Note: the PDK is modified. The flow below ran on ASAP7 with modified .lib files, in which the cells' delays, pin capacitances and power were randomly rescaled. The results are therefore not those of the original ASAP7. The other PDK files (.lef, .gds, wire RC) are unchanged.

`config.mk`:
```
export PLATFORM = asap7
export DESIGN_NAME = stream_chain_cipher
export DESIGN_NICKNAME = d
export VERILOG_FILES = /design/src/rtl/stream_chain_cipher_pkg.sv /design/src/rtl/stream_chain_cipher_chain_round.sv /design/src/rtl/stream_chain_cipher.sv
export SDC_FILE = /design/constraint.sdc
export NUM_CORES = 1
export LEC_CHECK = 0
export BUFFER_PORTS_ARGS = -buffer_cell BUFx2_ASAP7_75t_R
export CAP_MARGIN = 10
export CORE_UTILIZATION = 40
export CORNER = WC
export DETAILED_ROUTE_END_ITERATION = 8
export GPL_TIMING_DRIVEN = 1
export SLEW_MARGIN = 15
export SYNTH_ARGS = -nofsm -noshare
export SYNTH_HDL_FRONTEND = slang
export SYNTH_HIERARCHICAL = 1
export SYNTH_MINIMUM_KEEP_SIZE = 0
export SYNTH_SLANG_ARGS = --single-unit
export WC_NLDM_LIB_FILES = /design/modified/asap7sc7p5t_AO_RVT_SS_nldm_211120.lib /design/modified/asap7sc7p5t_INVBUF_RVT_SS_nldm_220122.lib /design/modified/asap7sc7p5t_OA_RVT_SS_nldm_211120.lib /design/modified/asap7sc7p5t_SIMPLE_RVT_SS_nldm_211120.lib /design/modified/asap7sc7p5t_SEQ_RVT_SS_nldm_220123.lib
```
`constraint.sdc`:
```
# times in ps, capacitances in fF
create_clock -name clk -period 608 [get_ports clk]
set_clock_uncertainty 20 [all_clocks]
set_input_delay 121.6 -clock clk [delete_from_list [all_inputs] [get_ports clk]]
set_output_delay 121.6 -clock clk [all_outputs]
set_load 3 [all_outputs]
```
`src/rtl/stream_chain_cipher_pkg.sv`:
```
// stream_chain_cipher_pkg: FSM state encoding and width-generic rotate helpers.
package stream_chain_cipher_pkg;
    localparam int MAX_W = 64;

    typedef enum logic [1:0] {IDLE, RUN, DRAIN, DONE} state_t;

    function automatic logic [MAX_W-1:0] width_mask(input int w);
        return (MAX_W'(1) << w) - MAX_W'(1);
    endfunction

    // x must already be zero above bit w-1
    function automatic logic [MAX_W-1:0] rotl(input logic [MAX_W-1:0] x, input int w, input int r);
        return ((x << r) | (x >> (w - r))) & width_mask(w);
    endfunction

    function automatic logic [MAX_W-1:0] rotr(input logic [MAX_W-1:0] x, input int w, input int r);
        return ((x >> r) | (x << (w - r))) & width_mask(w);
    endfunction
endpackage

```
`src/rtl/stream_chain_cipher_chain_round.sv`:
```
// chain_round: one combinational cipher round, encrypt or decrypt against the running chain value.
module chain_round
    import stream_chain_cipher_pkg::*;
#(
    parameter int DATA_W = 8,
    parameter int ROT = 3
) (
    input  logic [DATA_W-1:0] data,
    input  logic [DATA_W-1:0] chain,
    input  logic [DATA_W-1:0] key,
    input  logic              mode,
    output logic [DATA_W-1:0] result
);
    logic [DATA_W-1:0] enc;
    logic [DATA_W-1:0] diff;
    logic [DATA_W-1:0] dec;

    always_comb begin
        enc = DATA_W'(rotl(MAX_W'(data ^ chain), DATA_W, ROT)) + key;
        diff = data - key;
        dec = DATA_W'(rotr(MAX_W'(diff), DATA_W, ROT)) ^ chain;
        result = mode ? dec : enc;
    end
endmodule

```
`src/rtl/stream_chain_cipher.sv`:
```
// stream_chain_cipher: framed chained stream cipher with a single registered output stage
// and a running comparison of the output frame against EXP.
module stream_chain_cipher #(
    parameter int DATA_W = 8,
    parameter int N = 42,
    parameter int ROT = 3,
    parameter logic [DATA_W-1:0] KEY = 8'h5A,
    parameter logic [DATA_W-1:0] IV = 8'h00,
    parameter logic [N*DATA_W-1:0] EXP = '0
) (
    input  logic              clk,
    input  logic              rst,
    input  logic              start,
    input  logic              mode,
    input  logic [DATA_W-1:0] in_data,
    input  logic              in_valid,
    output logic              in_ready,
    output logic [DATA_W-1:0] out_data,
    output logic              out_valid,
    input  logic              out_ready,
    output logic              done,
    output logic              match
);
    import stream_chain_cipher_pkg::*;

    localparam int IDX_W = $clog2(N + 1);

    state_t            state;
    logic              mode_q;
    logic              match_acc;
    logic [IDX_W-1:0]  idx;
    logic [IDX_W-1:0]  idx_c;
    logic [DATA_W-1:0] chain;
    logic [DATA_W-1:0] key;
    logic [DATA_W-1:0] result;
    logic [DATA_W-1:0] exp_word;
    logic              accept;
    logic              handoff;

    assign in_ready = (state == RUN) && (!out_valid || out_ready);
    assign accept = in_valid && in_ready;
    assign handoff = out_valid && out_ready;
    assign key = KEY + DATA_W'(idx);
    // word 0 sits in the most-significant slot of EXP
    assign idx_c = (idx < IDX_W'(N)) ? idx : '0;
    assign exp_word = EXP[DATA_W * (N - 1 - int'(idx_c)) +: DATA_W];

    chain_round #(.DATA_W(DATA_W), .ROT(ROT)) u_round (
        .data(in_data),
        .chain(chain),
        .key(key),
        .mode(mode_q),
        .result(result)
    );

    always_ff @(posedge clk) begin
        if (rst) begin
            state <= IDLE;
            mode_q <= 1'b0;
            match_acc <= 1'b0;
            idx <= '0;
            chain <= IV;
            out_data <= '0;
            out_valid <= 1'b0;
            done <= 1'b0;
            match <= 1'b0;
        end else begin
            case (state)
                IDLE, DONE: begin
                    if (start) begin
                        state <= RUN;
                        mode_q <= mode;
                        idx <= '0;
                        chain <= IV;
                        match_acc <= 1'b1;
                        done <= 1'b0;
                        match <= 1'b0;
                    end
                end
                RUN: begin
                    out_valid <= accept || (out_valid && !out_ready);
                    if (accept) begin
                        out_data <= result;
                        chain <= mode_q ? in_data : result;
                        match_acc <= match_acc && (result == exp_word);
                        idx <= idx + 1'b1;
                        state <= (idx == IDX_W'(N - 1)) ? DRAIN : RUN;
                    end
                end
                DRAIN: begin
                    if (handoff) begin
                        out_valid <= 1'b0;
                        state <= DONE;
                        done <= 1'b1;
                        match <= match_acc;
                    end
                end
                default: state <= IDLE;
            endcase
        end
    end
endmodule
```
`asap7_excerpts/config.mk`:
```
# Some lines of asap7/config.mk
# A value set with ?= is a default, which the design's own settings replace.
export DONT_USE_CELLS          = *x1p*_ASAP7* *xp*_ASAP7*
export DONT_USE_CELLS          += SDF* ICG*
export IO_PLACER_H             ?= M4
export IO_PLACER_V             ?= M5
export PLACE_DENSITY ?= 0.60
export MIN_ROUTING_LAYER       ?= M2
export MIN_CLK_ROUTING_LAYER   ?= M4
export MAX_ROUTING_LAYER       ?= M7
```
`asap7_excerpts/tech.lef`:
```
# Some lines of asap7/lef/asap7_tech_1x_201209.lef
LAYER M2
  TYPE ROUTING ;
  DIRECTION HORIZONTAL ;
  WIDTH 0.018 ;
  PITCH 0.045 0.036 ;
END M2
LAYER M3
  TYPE ROUTING ;
  DIRECTION VERTICAL ;
  PITCH 0.036 ;
  WIDTH 0.018 ;
END M3
LAYER M4
  TYPE ROUTING ;
  DIRECTION HORIZONTAL ;
  PITCH 0.048 ;
  WIDTH 0.024 ;
END M4
LAYER M5
  TYPE ROUTING ;
  DIRECTION VERTICAL ;
  PITCH 0.048 ;
  WIDTH 0.024 ;
END M5
LAYER M6
  TYPE ROUTING ;
  DIRECTION HORIZONTAL ;
  PITCH 0.064 ;
  WIDTH 0.032 ;
END M6
LAYER M7
  TYPE ROUTING ;
  DIRECTION VERTICAL ;
  PITCH 0.064 ;
  WIDTH 0.032 ;
  TYPE ROUTING ;
  DIRECTION VERTICAL ;
END M7
# Some lines of asap7/lef/asap7sc7p5t_28_R_1x_220121a.lef
SITE asap7sc7p5t
  CLASS CORE ;
  SIZE 0.054 BY 0.270 ;
END asap7sc7p5t
```
`asap7_excerpts/setRC.tcl`:
```
# Some lines of asap7/setRC.tcl
# Resistance in kohm and capacitance in fF, per um of wire. Final timing uses extracted values instead.
set_layer_rc -layer M2 -resistance 4.62311E-02 -capacitance 1.84542E-01
set_layer_rc -layer M3 -resistance 3.63251E-02 -capacitance 1.53955E-01
set_layer_rc -layer M4 -resistance 2.03083E-02 -capacitance 1.89434E-01
set_layer_rc -layer M5 -resistance 1.93005E-02 -capacitance 1.71593E-01
set_layer_rc -layer M6 -resistance 1.18619E-02 -capacitance 1.76146E-01
set_layer_rc -layer M7 -resistance 1.25311E-02 -capacitance 1.47030E-01
set_wire_rc -signal -resistance 3.23151E-02 -capacitance 1.73323E-01
set_wire_rc -clock -resistance 5.13971E-02 -capacitance 1.44549E-01
```
`asap7_excerpts/modified/cells.lib`:
```
/* Modified .lib (not the original ASAP7 values) */
/* An excerpt, not the whole library; the values are the modified ones that the flow read. It holds,
   for a selection of cell families, the type with the most instances after synthesis of run 1. Some
   cells of the worst setup path after synthesis of run 1 are included. Some of that path's arcs
   have their delay table, with only the index points near the path's slews and loads. Where several
   tables fit an arc's edges, the slowest sets its delay; tables that set no delay on this path are
   left out. The other tables are samples, cut to their first index points. All files have the units
   and conditions of the first. Everything else is left out. */
/* /design/modified/asap7sc7p5t_AO_RVT_SS_nldm_211120.lib (modified) */
library (asap7sc7p5t_AO_RVT_SS_nldm_211120) {
  delay_model : table_lookup;
  capacitive_load_unit (1,ff);
  leakage_power_unit : "1pW";
  time_unit : "1ps";
  voltage_unit : "1V";
  nom_voltage : 0.63;
  lu_table_template (delay_template_7x7_x1) {
    variable_1 : input_net_transition;
    variable_2 : total_output_net_capacitance;
  }
  cell (AO21x1_ASAP7_75t_R) {
    area : 0.08748;
    leakage_power () {
      value : 1148.81;
    }
    pin (Y) {
      direction : output;
      function : "(A1 * A2) + (B)";
      timing () {
        related_pin : "A2";
        timing_sense : positive_unate;
        timing_type : combinational;
        cell_fall (delay_template_7x7_x1) {
          index_1 ("5, 10, 20");
          index_2 ("0.72, 1.44");
          values ( \
            "24.9513, 28.9285", \
            "25.9377, 29.9272", \
            "28.4502, 32.4304" \
          );
        }
      }
    }
    pin (A1) {
      direction : input;
      capacitance : 0.432185;
    }
    pin (A2) {
      direction : input;
      capacitance : 0.443732;
    }
    pin (B) {
      direction : input;
      capacitance : 0.444478;
    }
  }
}
/* /design/modified/asap7sc7p5t_INVBUF_RVT_SS_nldm_220122.lib (modified) */
library (asap7sc7p5t_INVBUF_RVT_SS_nldm_211120) {
  lu_table_template (delay_template_7x7_x1) {
    variable_1 : input_net_transition;
    variable_2 : total_output_net_capacitance;
  }
  cell (BUFx2_ASAP7_75t_R) {
    area : 0.0729;
    leakage_power () {
      value : 905.232;
    }
    pin (Y) {
      direction : output;
      function : "A";
      timing () {
        related_pin : "A";
        timing_sense : positive_unate;
        timing_type : combinational;
        cell_rise (delay_template_7x7_x1) {
          index_1 ("10, 20");
          index_2 ("1.44, 2.88, 5.76");
          values ( \
            "25.252, 30.3606, 39.5393", \
            "28.7011, 33.7636, 43.0463" \
          );
        }
      }
    }
    pin (A) {
      direction : input;
      capacitance : 0.48624;
    }
  }
  cell (INVx1_ASAP7_75t_R) {
    area : 0.04374;
    leakage_power () {
      value : 551.583;
    }
    pin (Y) {
      direction : output;
      function : "!A";
      timing () {
        related_pin : "A";
        timing_sense : negative_unate;
        timing_type : combinational;
        cell_rise (delay_template_7x7_x1) {
          index_1 ("5, 10");
          index_2 ("0.72, 1.44, 2.88");
          values ( \
            "10.8303, 15.9394, 26.0278", \
            "12.759, 17.9034, 28.0033" \
          );
        }
      }
    }
    pin (A) {
      direction : input;
      capacitance : 0.578766;
    }
  }
}
/* /design/modified/asap7sc7p5t_OA_RVT_SS_nldm_211120.lib (modified) */
library (asap7sc7p5t_OA_RVT_SS_nldm_211120) {
  lu_table_template (delay_template_7x7_x1) {
    variable_1 : input_net_transition;
    variable_2 : total_output_net_capacitance;
  }
  cell (OA21x2_ASAP7_75t_R) {
    area : 0.10206;
    leakage_power () {
      value : 1472.45;
    }
    pin (Y) {
      direction : output;
      function : "(A1 * B) + (A2 * B)";
    }
    pin (A1) {
      direction : input;
      capacitance : 0.471965;
    }
    pin (A2) {
      direction : input;
      capacitance : 0.49949;
    }
    pin (B) {
      direction : input;
      capacitance : 0.489079;
    }
  }
  cell (OAI21x1_ASAP7_75t_R) {
    area : 0.11664;
    pin (Y) {
      direction : output;
      function : "(!A1 * !A2) + (!B)";
      timing () {
        related_pin : "B";
        timing_sense : negative_unate;
        timing_type : combinational;
        when : "(!A1 * A2)";
        cell_rise (delay_template_7x7_x1) {
          index_1 ("20, 40");
          index_2 ("0.72, 1.44");
          values ( \
            "16.9338, 20.7671", \
            "22.3532, 27.7069" \
          );
        }
      }
    }
    pin (A1) {
      direction : input;
      capacitance : 0.945981;
    }
    pin (A2) {
      direction : input;
      capacitance : 0.804418;
    }
    pin (B) {
      direction : input;
      capacitance : 1.07416;
    }
  }
}
/* /design/modified/asap7sc7p5t_SIMPLE_RVT_SS_nldm_211120.lib (modified) */
library (asap7sc7p5t_SIMPLE_RVT_SS_nldm_211120) {
  lu_table_template (delay_template_7x7_x1) {
    variable_1 : input_net_transition;
    variable_2 : total_output_net_capacitance;
  }
  power_lut_template (power_template_7x7_x1) {
    variable_1 : input_transition_time;
    variable_2 : total_output_net_capacitance;
  }
  cell (AND2x2_ASAP7_75t_R) {
    area : 0.08748;
    leakage_power () {
      value : 1739.01;
    }
    pin (Y) {
      direction : output;
      function : "(A * B)";
      internal_power () {
        related_pin : "B";
        rise_power (power_template_7x7_x1) {
          index_1 ("5, 10");
          index_2 ("1.44, 2.88, 5.76");
          values ( \
            "0.144402, 0.150694, 0.156282", \
            "0.142636, 0.148511, 0.154252" \
          );
        }
      }
    }
    pin (A) {
      direction : input;
      capacitance : 0.438546;
    }
    pin (B) {
      direction : input;
      capacitance : 0.48058;
    }
  }
  cell (AND3x1_ASAP7_75t_R) {
    area : 0.08748;
    pin (Y) {
      direction : output;
      function : "(A * B * C)";
      timing () {
        related_pin : "C";
        timing_sense : positive_unate;
        timing_type : combinational;
        cell_fall (delay_template_7x7_x1) {
          index_1 ("10, 20");
          index_2 ("0.72, 1.44");
          values ( \
            "22.2414, 26.0261", \
            "25.6288, 29.4078" \
          );
        }
      }
    }
    pin (A) {
      direction : input;
      capacitance : 0.537695;
    }
    pin (B) {
      direction : input;
      capacitance : 0.50091;
    }
    pin (C) {
      direction : input;
      capacitance : 0.500136;
    }
  }
  cell (MAJx2_ASAP7_75t_R) {
    area : 0.13122;
    leakage_power () {
      value : 1829.64;
    }
    pin (Y) {
      direction : output;
      function : "(A * B) + (A * C) + (B * C)";
      timing () {
        related_pin : "A";
        timing_sense : positive_unate;
        timing_type : combinational;
        cell_rise (delay_template_7x7_x1) {
          index_1 ("5, 10");
          index_2 ("1.44, 2.88");
          values ( \
            "21.5628, 25.5677", \
            "22.6001, 26.5938" \
          );
        }
      }
    }
    pin (A) {
      direction : input;
      capacitance : 0.672615;
    }
    pin (B) {
      direction : input;
      capacitance : 1.26594;
    }
    pin (C) {
      direction : input;
      capacitance : 1.06797;
    }
  }
  cell (NAND2x1_ASAP7_75t_R) {
    area : 0.08748;
    leakage_power () {
      value : 540.547;
    }
    pin (Y) {
      direction : output;
      function : "(!A) + (!B)";
      timing () {
        related_pin : "A";
        timing_sense : negative_unate;
        timing_type : combinational;
        cell_rise (delay_template_7x7_x1) {
          index_1 ("5, 10");
          index_2 ("0.72, 1.44");
          values ( \
            "16.7568, 22.0701", \
            "18.5974, 23.9564" \
          );
        }
      }
    }
    pin (A) {
      direction : input;
      capacitance : 1.11913;
    }
    pin (B) {
      direction : input;
      capacitance : 1.11858;
    }
  }
  cell (NOR2x1_ASAP7_75t_R) {
    area : 0.08748;
    leakage_power () {
      value : 852.094;
    }
    pin (Y) {
      direction : output;
      function : "(!A * !B)";
      timing () {
        related_pin : "A";
        timing_sense : negative_unate;
        timing_type : combinational;
        cell_rise (delay_template_7x7_x1) {
          index_1 ("5, 10, 20");
          index_2 ("0.72, 1.44");
          values ( \
            "12.4108, 16.5494", \
            "13.8634, 18.0326", \
            "16.378, 20.5784" \
          );
        }
      }
    }
    pin (A) {
      direction : input;
      capacitance : 0.864989;
    }
    pin (B) {
      direction : input;
      capacitance : 0.879202;
    }
  }
  cell (OR2x2_ASAP7_75t_R) {
    area : 0.08748;
    leakage_power () {
      value : 1649.88;
    }
    pin (Y) {
      direction : output;
      function : "(A) + (B)";
    }
    pin (A) {
      direction : input;
      capacitance : 0.397349;
    }
    pin (B) {
      direction : input;
      capacitance : 0.40893;
    }
  }
  cell (OR5x1_ASAP7_75t_R) {
    area : 0.11664;
    pin (Y) {
      direction : output;
      function : "(A) + (B) + (C) + (D) + (E)";
      timing () {
        related_pin : "E";
        timing_sense : positive_unate;
        timing_type : combinational;
        cell_fall (delay_template_7x7_x1) {
          index_1 ("10, 20, 40");
          index_2 ("0.72, 1.44, 2.88");
          values ( \
            "74.6741, 82.0517, 93.6987", \
            "76.6619, 84.0265, 95.6497", \
            "79.8686, 87.2293, 98.8833" \
          );
        }
      }
    }
    pin (A) {
      direction : input;
      capacitance : 0.405769;
    }
    pin (B) {
      direction : input;
      capacitance : 0.365181;
    }
    pin (C) {
      direction : input;
      capacitance : 0.363883;
    }
    pin (D) {
      direction : input;
      capacitance : 0.364958;
    }
    pin (E) {
      direction : input;
      capacitance : 0.396203;
    }
  }
  cell (XNOR2x2_ASAP7_75t_R) {
    area : 0.16038;
    leakage_power () {
      value : 1541.58;
    }
    pin (Y) {
      direction : output;
      function : "(A * B) + (!A * !B)";
      timing () {
        related_pin : "A";
        timing_sense : negative_unate;
        timing_type : combinational;
        when : "!B";
        cell_fall (delay_template_7x7_x1) {
          index_1 ("10, 20, 40, 80");
          index_2 ("1.44, 2.88");
          values ( \
            "35.7148, 39.5093", \
            "38.0537, 41.8418", \
            "42.2443, 46.0231", \
            "48.2361, 52.0392" \
          );
        }
      }
      internal_power () {
        related_pin : "B";
        when : "!A";
        rise_power (power_template_7x7_x1) {
          index_1 ("5, 10");
          index_2 ("1.44, 2.88");
          values ( \
            "0.40611, 0.411904", \
            "0.402394, 0.408066" \
          );
        }
      }
    }
    pin (A) {
      direction : input;
      capacitance : 0.956322;
    }
    pin (B) {
      direction : input;
      capacitance : 0.910318;
    }
  }
}
/* /design/modified/asap7sc7p5t_SEQ_RVT_SS_nldm_220123.lib (modified) */
library (asap7sc7p5t_SEQ_RVT_SS_nldm_220123) {
  lu_table_template (delay_template_7x7) {
    variable_1 : input_net_transition;
    variable_2 : total_output_net_capacitance;
  }
  power_lut_template (passive_power_template_7x1) {
    variable_1 : input_transition_time;
  }
  cell (DFFHQNx1_ASAP7_75t_R) {
    area : 0.2916;
    leakage_power () {
      value : 2329.7;
    }
    pin (QN) {
      direction : output;
      function : "IQN";
      timing () {
        related_pin : "CLK";
        timing_sense : non_unate;
        timing_type : rising_edge;
        cell_rise (delay_template_7x7) {
          index_1 ("5, 10");
          index_2 ("5.76, 11.52");
          values ( \
            "110.158, 148.157", \
            "111.962, 149.964" \
          );
        }
      }
    }
    pin (CLK) {
      direction : input;
      capacitance : 0.384109;
      internal_power () {
        when : "(!D * !QN)";
        fall_power (passive_power_template_7x1) {
          index_1 ("5, 10");
          values ( \
            "0.297859, 0.296471" \
          );
        }
      }
    }
    pin (D) {
      direction : input;
      capacitance : 0.451264;
    }
    ff (IQN,IQNN) {
      clocked_on : "CLK";
      next_state : "!D";
    }
  }
}
```
(results with the modified .lib)
Cells and area after synthesis of run 1, for the excerpt's cell types
Instances and area: INVx1 (number 39, total area 1.706 µm²); DFFHQNx1 (number 29, total area 8.456 µm²); AND2x2 (number 29, total area 2.537 µm²); XNOR2x2 (number 27, total area 4.330 µm²); AND3x1 (number 23, total area 2.012 µm²); AO21x1 (number 23, total area 2.012 µm²); OA21x2 (number 18, total area 1.837 µm²); NAND2x1 (number 15, total area 1.312 µm²); BUFx2 (number 13, total area 0.948 µm²); NOR2x1 (number 8, total area 0.700 µm²); OR2x2 (number 8, total area 0.700 µm²); MAJx2 (number 6, total area 0.787 µm²); OAI21x1 (number 4, total area 0.467 µm²); OR5x1 (number 2, total area 0.233 µm²); other types (25) (number 79, total area 11.081 µm²); all cells (number 323, total area 39.118 µm²).

Slew, load and delay along the worst setup path after synthesis of run 1
Ideal clock, no wire load.

Path type: flip-flop to flip-flop. Clock arrival at the launching flip-flop: 0.0 ps.

Arc by arc: DFFHQNx1 (pins CLK to QN, edges rise to rise, input transition 0.0 ps, load 5.94 fF, arc delay 109.5 ps); OR2x2 (pins A to Y, edges rise to rise, input transition 99.6 ps, load 1.89 fF, arc delay 58.4 ps); AND2x2 (pins B to Y, edges rise to rise, input transition 24.3 ps, load 1.35 fF, arc delay 31.5 ps); AO21x1 (pins A2 to Y, edges rise to rise, input transition 18.3 ps, load 0.49 fF, arc delay 23.5 ps); BUFx2 (pins A to Y, edges rise to rise, input transition 13.7 ps, load 3.94 fF, arc delay 35.0 ps); XNOR2x2 (pins A to Y, edges rise to fall, input transition 32.4 ps, load 1.30 fF, arc delay 40.3 ps); AND2x2 (pins B to Y, edges fall to fall, input transition 12.4 ps, load 0.98 fF, arc delay 27.4 ps); AND3x1 (pins C to Y, edges fall to fall, input transition 12.4 ps, load 0.71 fF, arc delay 23.0 ps); AOI211x1 (pins A2 to Y, edges fall to rise, input transition 12.4 ps, load 0.96 fF, arc delay 20.8 ps); XNOR2x2 (pins A to Y, edges rise to fall, input transition 31.5 ps, load 0.44 fF, arc delay 37.9 ps); AO21x1 (pins A2 to Y, edges fall to fall, input transition 9.5 ps, load 1.32 fF, arc delay 29.2 ps); OR4x1 (pins C to Y, edges fall to fall, input transition 18.5 ps, load 0.40 fF, arc delay 57.8 ps); OR5x1 (pins E to Y, edges fall to fall, input transition 19.8 ps, load 1.07 fF, arc delay 80.2 ps); OAI21x1 (pins B to Y, edges fall to rise, input transition 31.3 ps, load 0.35 fF, arc delay 17.6 ps); AO32x1 (pins B1 to Y, edges rise to rise, input transition 25.0 ps, load 0.49 fF, arc delay 32.5 ps); BUFx2 (pins A to Y, edges rise to rise, input transition 16.1 ps, load 0.45 fF, arc delay 23.9 ps).

Data arrival time: 648.5 ps. Data required time: 560.7 ps. Path slack: -87.8 ps.

(results with the modified .lib)
==> flow_metrics.tcl, run 1 <==
set metrics [dict create \
    status "finished with violations" \
    violations "setup timing" \
    cts_tree "built" \
    place_ws_ps -38.43 \
    fp.dieH_um 11.89 \
    layout_common_cells "BUFx3, INVx1, BUFx2, DFFHQNx1, XNOR2x2" \
    worstHoldPathType "input pin to flip-flop" \
    cts_buffers 5 \
    clock_latency_ps 73 \
    max_cap_violations 0 \
    syn_nets 339 \
    area_growth_pct 18.41 \
    gp_congestion 0.6006 \
    crit_slowest_cell "DFFHQNx1" \
    core_um2 95.53 \
    postSynthCellCount 323 \
    r2r_end "match_acc" \
    setup_viol 3 \
    synth_largest_area_cell "DFFHQNx1" \
    cp_max_fo 5 \
    port_buffers 25 \
    worstPathCellList "OR2x2 -> AND2x4 -> AO21x2 -> OR2x2 -> OA21x2 -> OA211x2 -> AO221x1 -> XNOR2x1 -> AO21x2 -> OR5x1 -> OAI21x1 -> AO32x1" \
    wl_m2_um 333 \
    maxSlewViolCount 0 \
    reg2regPathDepth 12 \
    whs_ps 55.96 \
    clock_path_buffers 2 \
    root_buffer "BUFx2" \
    cts.clk_slew.worst_paths_ps 45 \
    vias 2956 \
    grt_usage_pct 7.315 \
    h-tree-depth 2 \
    rows 36 \
    ys_warn_count 33 \
    yosys.cell_types.count 39 \
    clkSinkCount 29 \
    worst-slew-pin-transition_ps 234.8 \
    viasPerCell 6.482 \
    rrSetupSlack_ps -35 \
    synth_area_um2 39.12 \
    critPathBufInv 0 \
    ys_ff_latch 29 \
    die_area_um2 141.3 \
    final_net_count 399 \
    drive_above_1_share_pct 54.69 \
    m3RoutedLength_um 412 \
    ios 26 \
    final_area_um2 46.32 \
    worstSetupStartpoint "idx[2]" \
    wl_m4_um 48 \
    ant_nets 0 \
    critical_path.top_delay_family "compound AO/OA/AOI/OAI gates" \
    avgSynthCellArea_um2 0.1211 \
    powerDensity_mw_per_mm2 2404 \
    endpoint "match_acc" \
    synth-seq-area-share_pct 21.62 \
    drtPass1Iterations 3 \
    irDropWorstVdd_mv 0.9031 \
    placed_area_um2 44.51 \
    die_w_um 11.89 \
    cp_num_cells 12 \
    initial_core_util_pct 40.95 \
    num_antenna_cells 0 \
    fillCellCount 530 \
    drt_iter0_drc 34 \
    start_kind "flip-flop" \
    cp.required_ps 642 \
    period_needed_ps 643.5 \
    ys.flop_type "DFFHQNx1" \
    grt_remaining_overflow 0 \
    timing.final.hold_violations 0 \
    final_common_cell "BUFx3" \
    p_leak_nw 369.4 \
    dp_hpwl_um 640.8 \
    drc_errors 0 \
    postRouteWirelength_um 813 \
    yosys.area.top_type_share_pct 21.62 \
    relSlewSlack_pct 26.63 \
    rr_startpoint "idx[2]" \
    grt_pass1_wl_um 1314 \
    crit_arrival_ps 677 \
    ys_top_cells_by_area "DFFHQNx1, XNOR2x2, XOR2x2, AND2x2, AND3x1" \
    cpPeakStageDelay_ps 88 \
    crit_type "flip-flop to flip-flop" \
    grt_pass1_vias 2746 \
    grt_setup_unrepaired "yes" \
    wl_per_cell_um 1.783 \
    async_reset_ff_share_pct 0 \
    endpoint_kind "flip-flop" \
    grt_max_degree 31 \
    layout_worst_path_cycle_share_pct 105.8 \
    layout_setup_ws_ps -35.46 \
    ctsHoldBuffers 0 \
    max_freq_ghz 1.554 \
]
-- logic make-up (layout without fill, tap and decap cells) --
kind of cell,after synthesis,after routing,synth area share (%)
compound gates,79,79,22.66
simple gates,99,99,23.41
flops,29,29,21.62
xor+xnor,44,44,18.08
fa+ha+maj,8,8,3.056
buf+inv,64,125,11.18
-- state kept, by name, indices dropped and copies added, names as in the netlist --
signal,count
match,1
idx,6
chain,8
state,2
out_valid,1
out_data,8
mode_q,1
match_acc,1
done,1
-- cell usage after synthesis (all sizes together) (3+ instances only) --
| master | instances |
|---|---|
| INV | 40 |
| AND2 | 29 |
| DFFHQN | 29 |
| XNOR2 | 28 |
| AO21 | 24 |
| BUF | 24 |
| AND3 | 23 |
| OA21 | 18 |
| XOR2 | 16 |
| NAND2 | 15 |
| OA211 | 13 |
| NOR2 | 8 |
| OR2 | 8 |
| MAJ | 6 |
| AOI21 | 5 |
| OAI21 | 4 |
| OR3 | 4 |
| AND5 | 3 |
| AO221 | 3 |
| AO32 | 3 |
| OR4 | 3 |
-- worst min-delay path by stage --
| stage | start | end | slack [ps] | cells past startpoint |
|---|---|---|---|---|
| 3_5_place_dp | match_acc | match_acc | 82 | 2 |
| 4_1_cts | rst | match | 55 | 2 |
| 3_3_place_gp | match_acc | match_acc | 81 | 2 |
| 2_1_floorplan | state[0] | state[0] | 77 | 1 |
| 6_report | rst | match | 56 | 2 |
| 5_1_grt | rst | match | 53 | 2 |
-- area by class of cell --
class | count | area (µm²) | area share (%)
Clock buffer | 7 | 0.8019 | 1.731
Clock inverter | 1 | 0.07290 | 0.1574
Inverter | 40 | 1.779 | 3.840
Multi-Input combinational cell | 230 | 26.48 | 57.16
Sequential cell | 29 | 8.456 | 18.26
Tap cell | 72 | 2.100 | 4.533
Timing Repair Buffer | 77 | 6.634 | 14.32
-- worst reg2reg max path: stages, from the launching register on --
cell,delay [ps]
DFFHQNx1,88
OR2x2,50
AND2x4,30
AO21x2,40
OR2x2,42
OA21x2,51
OA211x2,65
AO221x1,46
XNOR2x1,23
AO21x2,32
OR5x1,85
OAI21x1,20
AO32x1,35
-- where the power goes --
group / switching [mW] / internal [mW] / total (mW)
registers: 0.00135 / 0.0310 / 0.0324
clock network: 0.0162 / 0.0104 / 0.0266
logic: 0.0239 / 0.0282 / 0.0524
-- repair_timing --
| action | in CTS | in global routing |
|---|---|---|
| gates resized for setup | 3 | 3 |
| setup buffers | 1 | 3 |
| pin swaps | 0 | 9 |
| cloned | 0 | 0 |
| setup endpoints to repair | 2 | 3 |
-- through the flow --
stage	util, %	cells	total power, mW	setup TNS [ps]
floorplan	-	323	0.07533	-145.9
global placement	46.60	442	0.08432	-44.48
finish	48.49	456	0.1114	-78.17
detailed placement	46.60	442	0.08435	-48.93
global route	48.49	456	0.1156	-133.5
CTS	47.70	451	0.1105	-34.46
-- metal layers --
layer	share of wire, %	vias up	GRT usage (%)
M1	-	1191	-
M2	41	1630	16.53
M3	51	114	15.65
M4	5.9	21	1.793
M5	2.2	0	1.348
M6	0	0	0
M7	0	-	0
(Power assumes the default switching activity.)
==> inputs of run 2 (changes only) <==
- BUFFER_PORTS_ARGS: -buffer_cell BUFx2_ASAP7_75t_R -> -buffer_cell BUFx3_ASAP7_75t_R
- CTS_BUF_LIST: default -> BUFx4_ASAP7_75t_R
(results with the modified .lib)
==> flow_metrics.tcl, run 2 (synthesized netlist as in run 1, its figures left out) <==
set metrics [dict create \
    drt_iter0_drc 51 \
    p_clk_share_pct 22.3 \
    largestRegisters "chain x8, out_data x8, idx x6" \
    cp_max_fo 5 \
    wl_per_cell_um 1.846 \
    grt_pass1_vias 2763 \
    grt_remaining_overflow 0 \
    p_sw_mw 0.04121 \
    min_from "rst" \
    drc_errors 0 \
    ant_nets 0 \
    cp.required_ps 644 \
    cts_buffers 5 \
    grt_usage_pct 7.440 \
    worstHoldPathType "input pin to flip-flop" \
    ctsHoldBuffers 0 \
    drive_above_1_share_pct 53.33 \
    die_w_um 11.89 \
    maxSlewViolCount 0 \
    clock_path_buffers 2 \
    start_kind "flip-flop" \
    crit_arrival_ps 660 \
    final_cells 447 \
    max_cap_violations 0 \
    worstHoldEndpoint "match" \
    p_leak_nw 363.7 \
    whs_ps 48.29 \
    setup_viol 1 \
    period_needed_ps 624.2 \
    h-tree-depth 2 \
    combPwrFrac_pct 47.5 \
    layout_worst_path_cycle_share_pct 102.7 \
    violations "setup timing" \
    grt_setup_unrepaired "yes" \
    placed_cells 438 \
    irDropWorstVdd_mv 0.8996 \
    reg2regPathDepth 12 \
    vias 2868 \
    intPower_mw 0.06612 \
    relSlewSlack_pct 25.02 \
    clock_latency_ps 75 \
    rows 36 \
    drtPass1Iterations 4 \
    gp_congestion 0.6054 \
    ios 26 \
    crit_type "flip-flop to flip-flop" \
    core_um2 95.53 \
    pwr-share-seq_pct 30.2 \
    final_net_count 390 \
    gr-usage-m4_pct 1.851 \
    hold_depth 2 \
    layout_common_cells "BUFx3, INVx1, AND2x2, DFFHQNx1, XNOR2x2" \
    final_common_cell "BUFx3" \
    endpoint_kind "flip-flop" \
    use_m2_pct 16.06 \
    grt_max_degree 31 \
    grt.m3_usage_pct 16.47 \
    timing.final.hold_violations 0 \
    dp_hpwl_um 652.1 \
    fp.dieH_um 11.89 \
    cts.clk_slew.worst_paths_ps 30 \
    initial_core_util_pct 40.95 \
    status "finished with violations" \
    busiest_layer "M3" \
    place_ws_ps -36.02 \
    fillCellCount 532 \
    port_buffers 25 \
    num_antenna_cells 0 \
    max_freq_ghz 1.602 \
    root_buffer "BUFx4" \
    rrSetupSlack_ps -16 \
    final_util_pct 47.62 \
    worst-slew-pin-transition_ps 239.9 \
    cts_tree "built" \
    powerDensity_mw_per_mm2 2368 \
    layout_setup_ws_ps -16.20 \
    swShare_pct 38.27 \
    grt_pass1_wl_um 1319 \
    die_area_um2 141.3 \
    viasPerCell 6.416 \
    power_mw 0.1077 \
    postRouteWirelength_um 825 \
    r2r_end "match_acc" \
    area_growth_pct 16.29 \
    clkSinkCount 29 \
    rr_startpoint "idx[2]" \
]
[run 2: cell types whose count changed in the layout (fill, tap and decap cells not counted), moves of 3 or more]
cell	delta
BUFx3	+17
AND2x2	+3
AND2x4	-3
BUFx2	-30
BUFx4	+5
[run 2: cell type report]
type / instances / area, µm² / area share [%]
multi-input combinational: 230 / 26.30 / 57.82
sequential: 29 / 8.456 / 18.59
timing repair buffer: 68 / 6.153 / 13.53
tap: 72 / 2.100 / 4.615
inverter: 40 / 1.764 / 3.878
clock buffer: 5 / 0.5103 / 1.122
clock inverter: 3 / 0.2041 / 0.4487
[run 2: worst max-delay path, stage by stage (launching register included)]
cell and delay [ps]:
DFFHQNx1 82, OR2x2 46, AND2x2 31, AO21x2 41, OR2x2 41, OA21x2 52, OA211x2 65, AO221x1 46
XNOR2x1 21, AO21x2 34, OR5x1 71, OAI21x1 19, AO32x1 38
[run 2: per-layer routing]
metal | up-vias | routed length [µm]
M1 | 1174 | -
M2 | 1557 | 332
M3 | 118 | 425
M4 | 19 | 48
M5 | 0 | 18
M6 | 0 | 0
M7 | - | 0
[run 2: metrics by stage]
step / cell area (µm²) / TNS, ps
3_5_place_dp: 44.67 / -42.39
5_1_grt: 45.49 / -47.05
6_report: 45.49 / -16.20
3_3_place_gp: 44.32 / -33.28
4_1_cts: 45.49 / -18.12
2_1_floorplan: 39.13 / -145.9
[run 2: worst max path at each step]
stage | start | endpoint | slack (ps)
finish | idx[2] | match_acc | -16
global route | idx[1] | match_acc | -32
CTS | idx[1] | match_acc | -18
detailed placement | in_data[0] | match_acc | -36
global placement | in_data[5] | match_acc | -32
floorplan | idx[1] | match_acc | -85
[run 2: power by group through the flow]
| stage | sequential (mW) | clock, mW | combinational (mW) |
|---|---|---|---|
| 2_1_floorplan | 0.0336 | 0 | 0.0418 |
| 3_5_place_dp | 0.0336 | 0 | 0.0509 |
| 3_3_place_gp | 0.0336 | 0 | 0.0506 |
| 4_1_cts | 0.0326 | 0.0245 | 0.0511 |
| 5_1_grt | 0.0327 | 0.0261 | 0.0535 |
| 6_report | 0.0325 | 0.0240 | 0.0511 |
[run 2: repair_timing]
action,CTS,global route
pin swaps,1,1
resized for setup,1,0
setup endpoints to repair,2,2
setup buffers,1,0
endpoints found under the hold margin,0,0
cloned,0,0
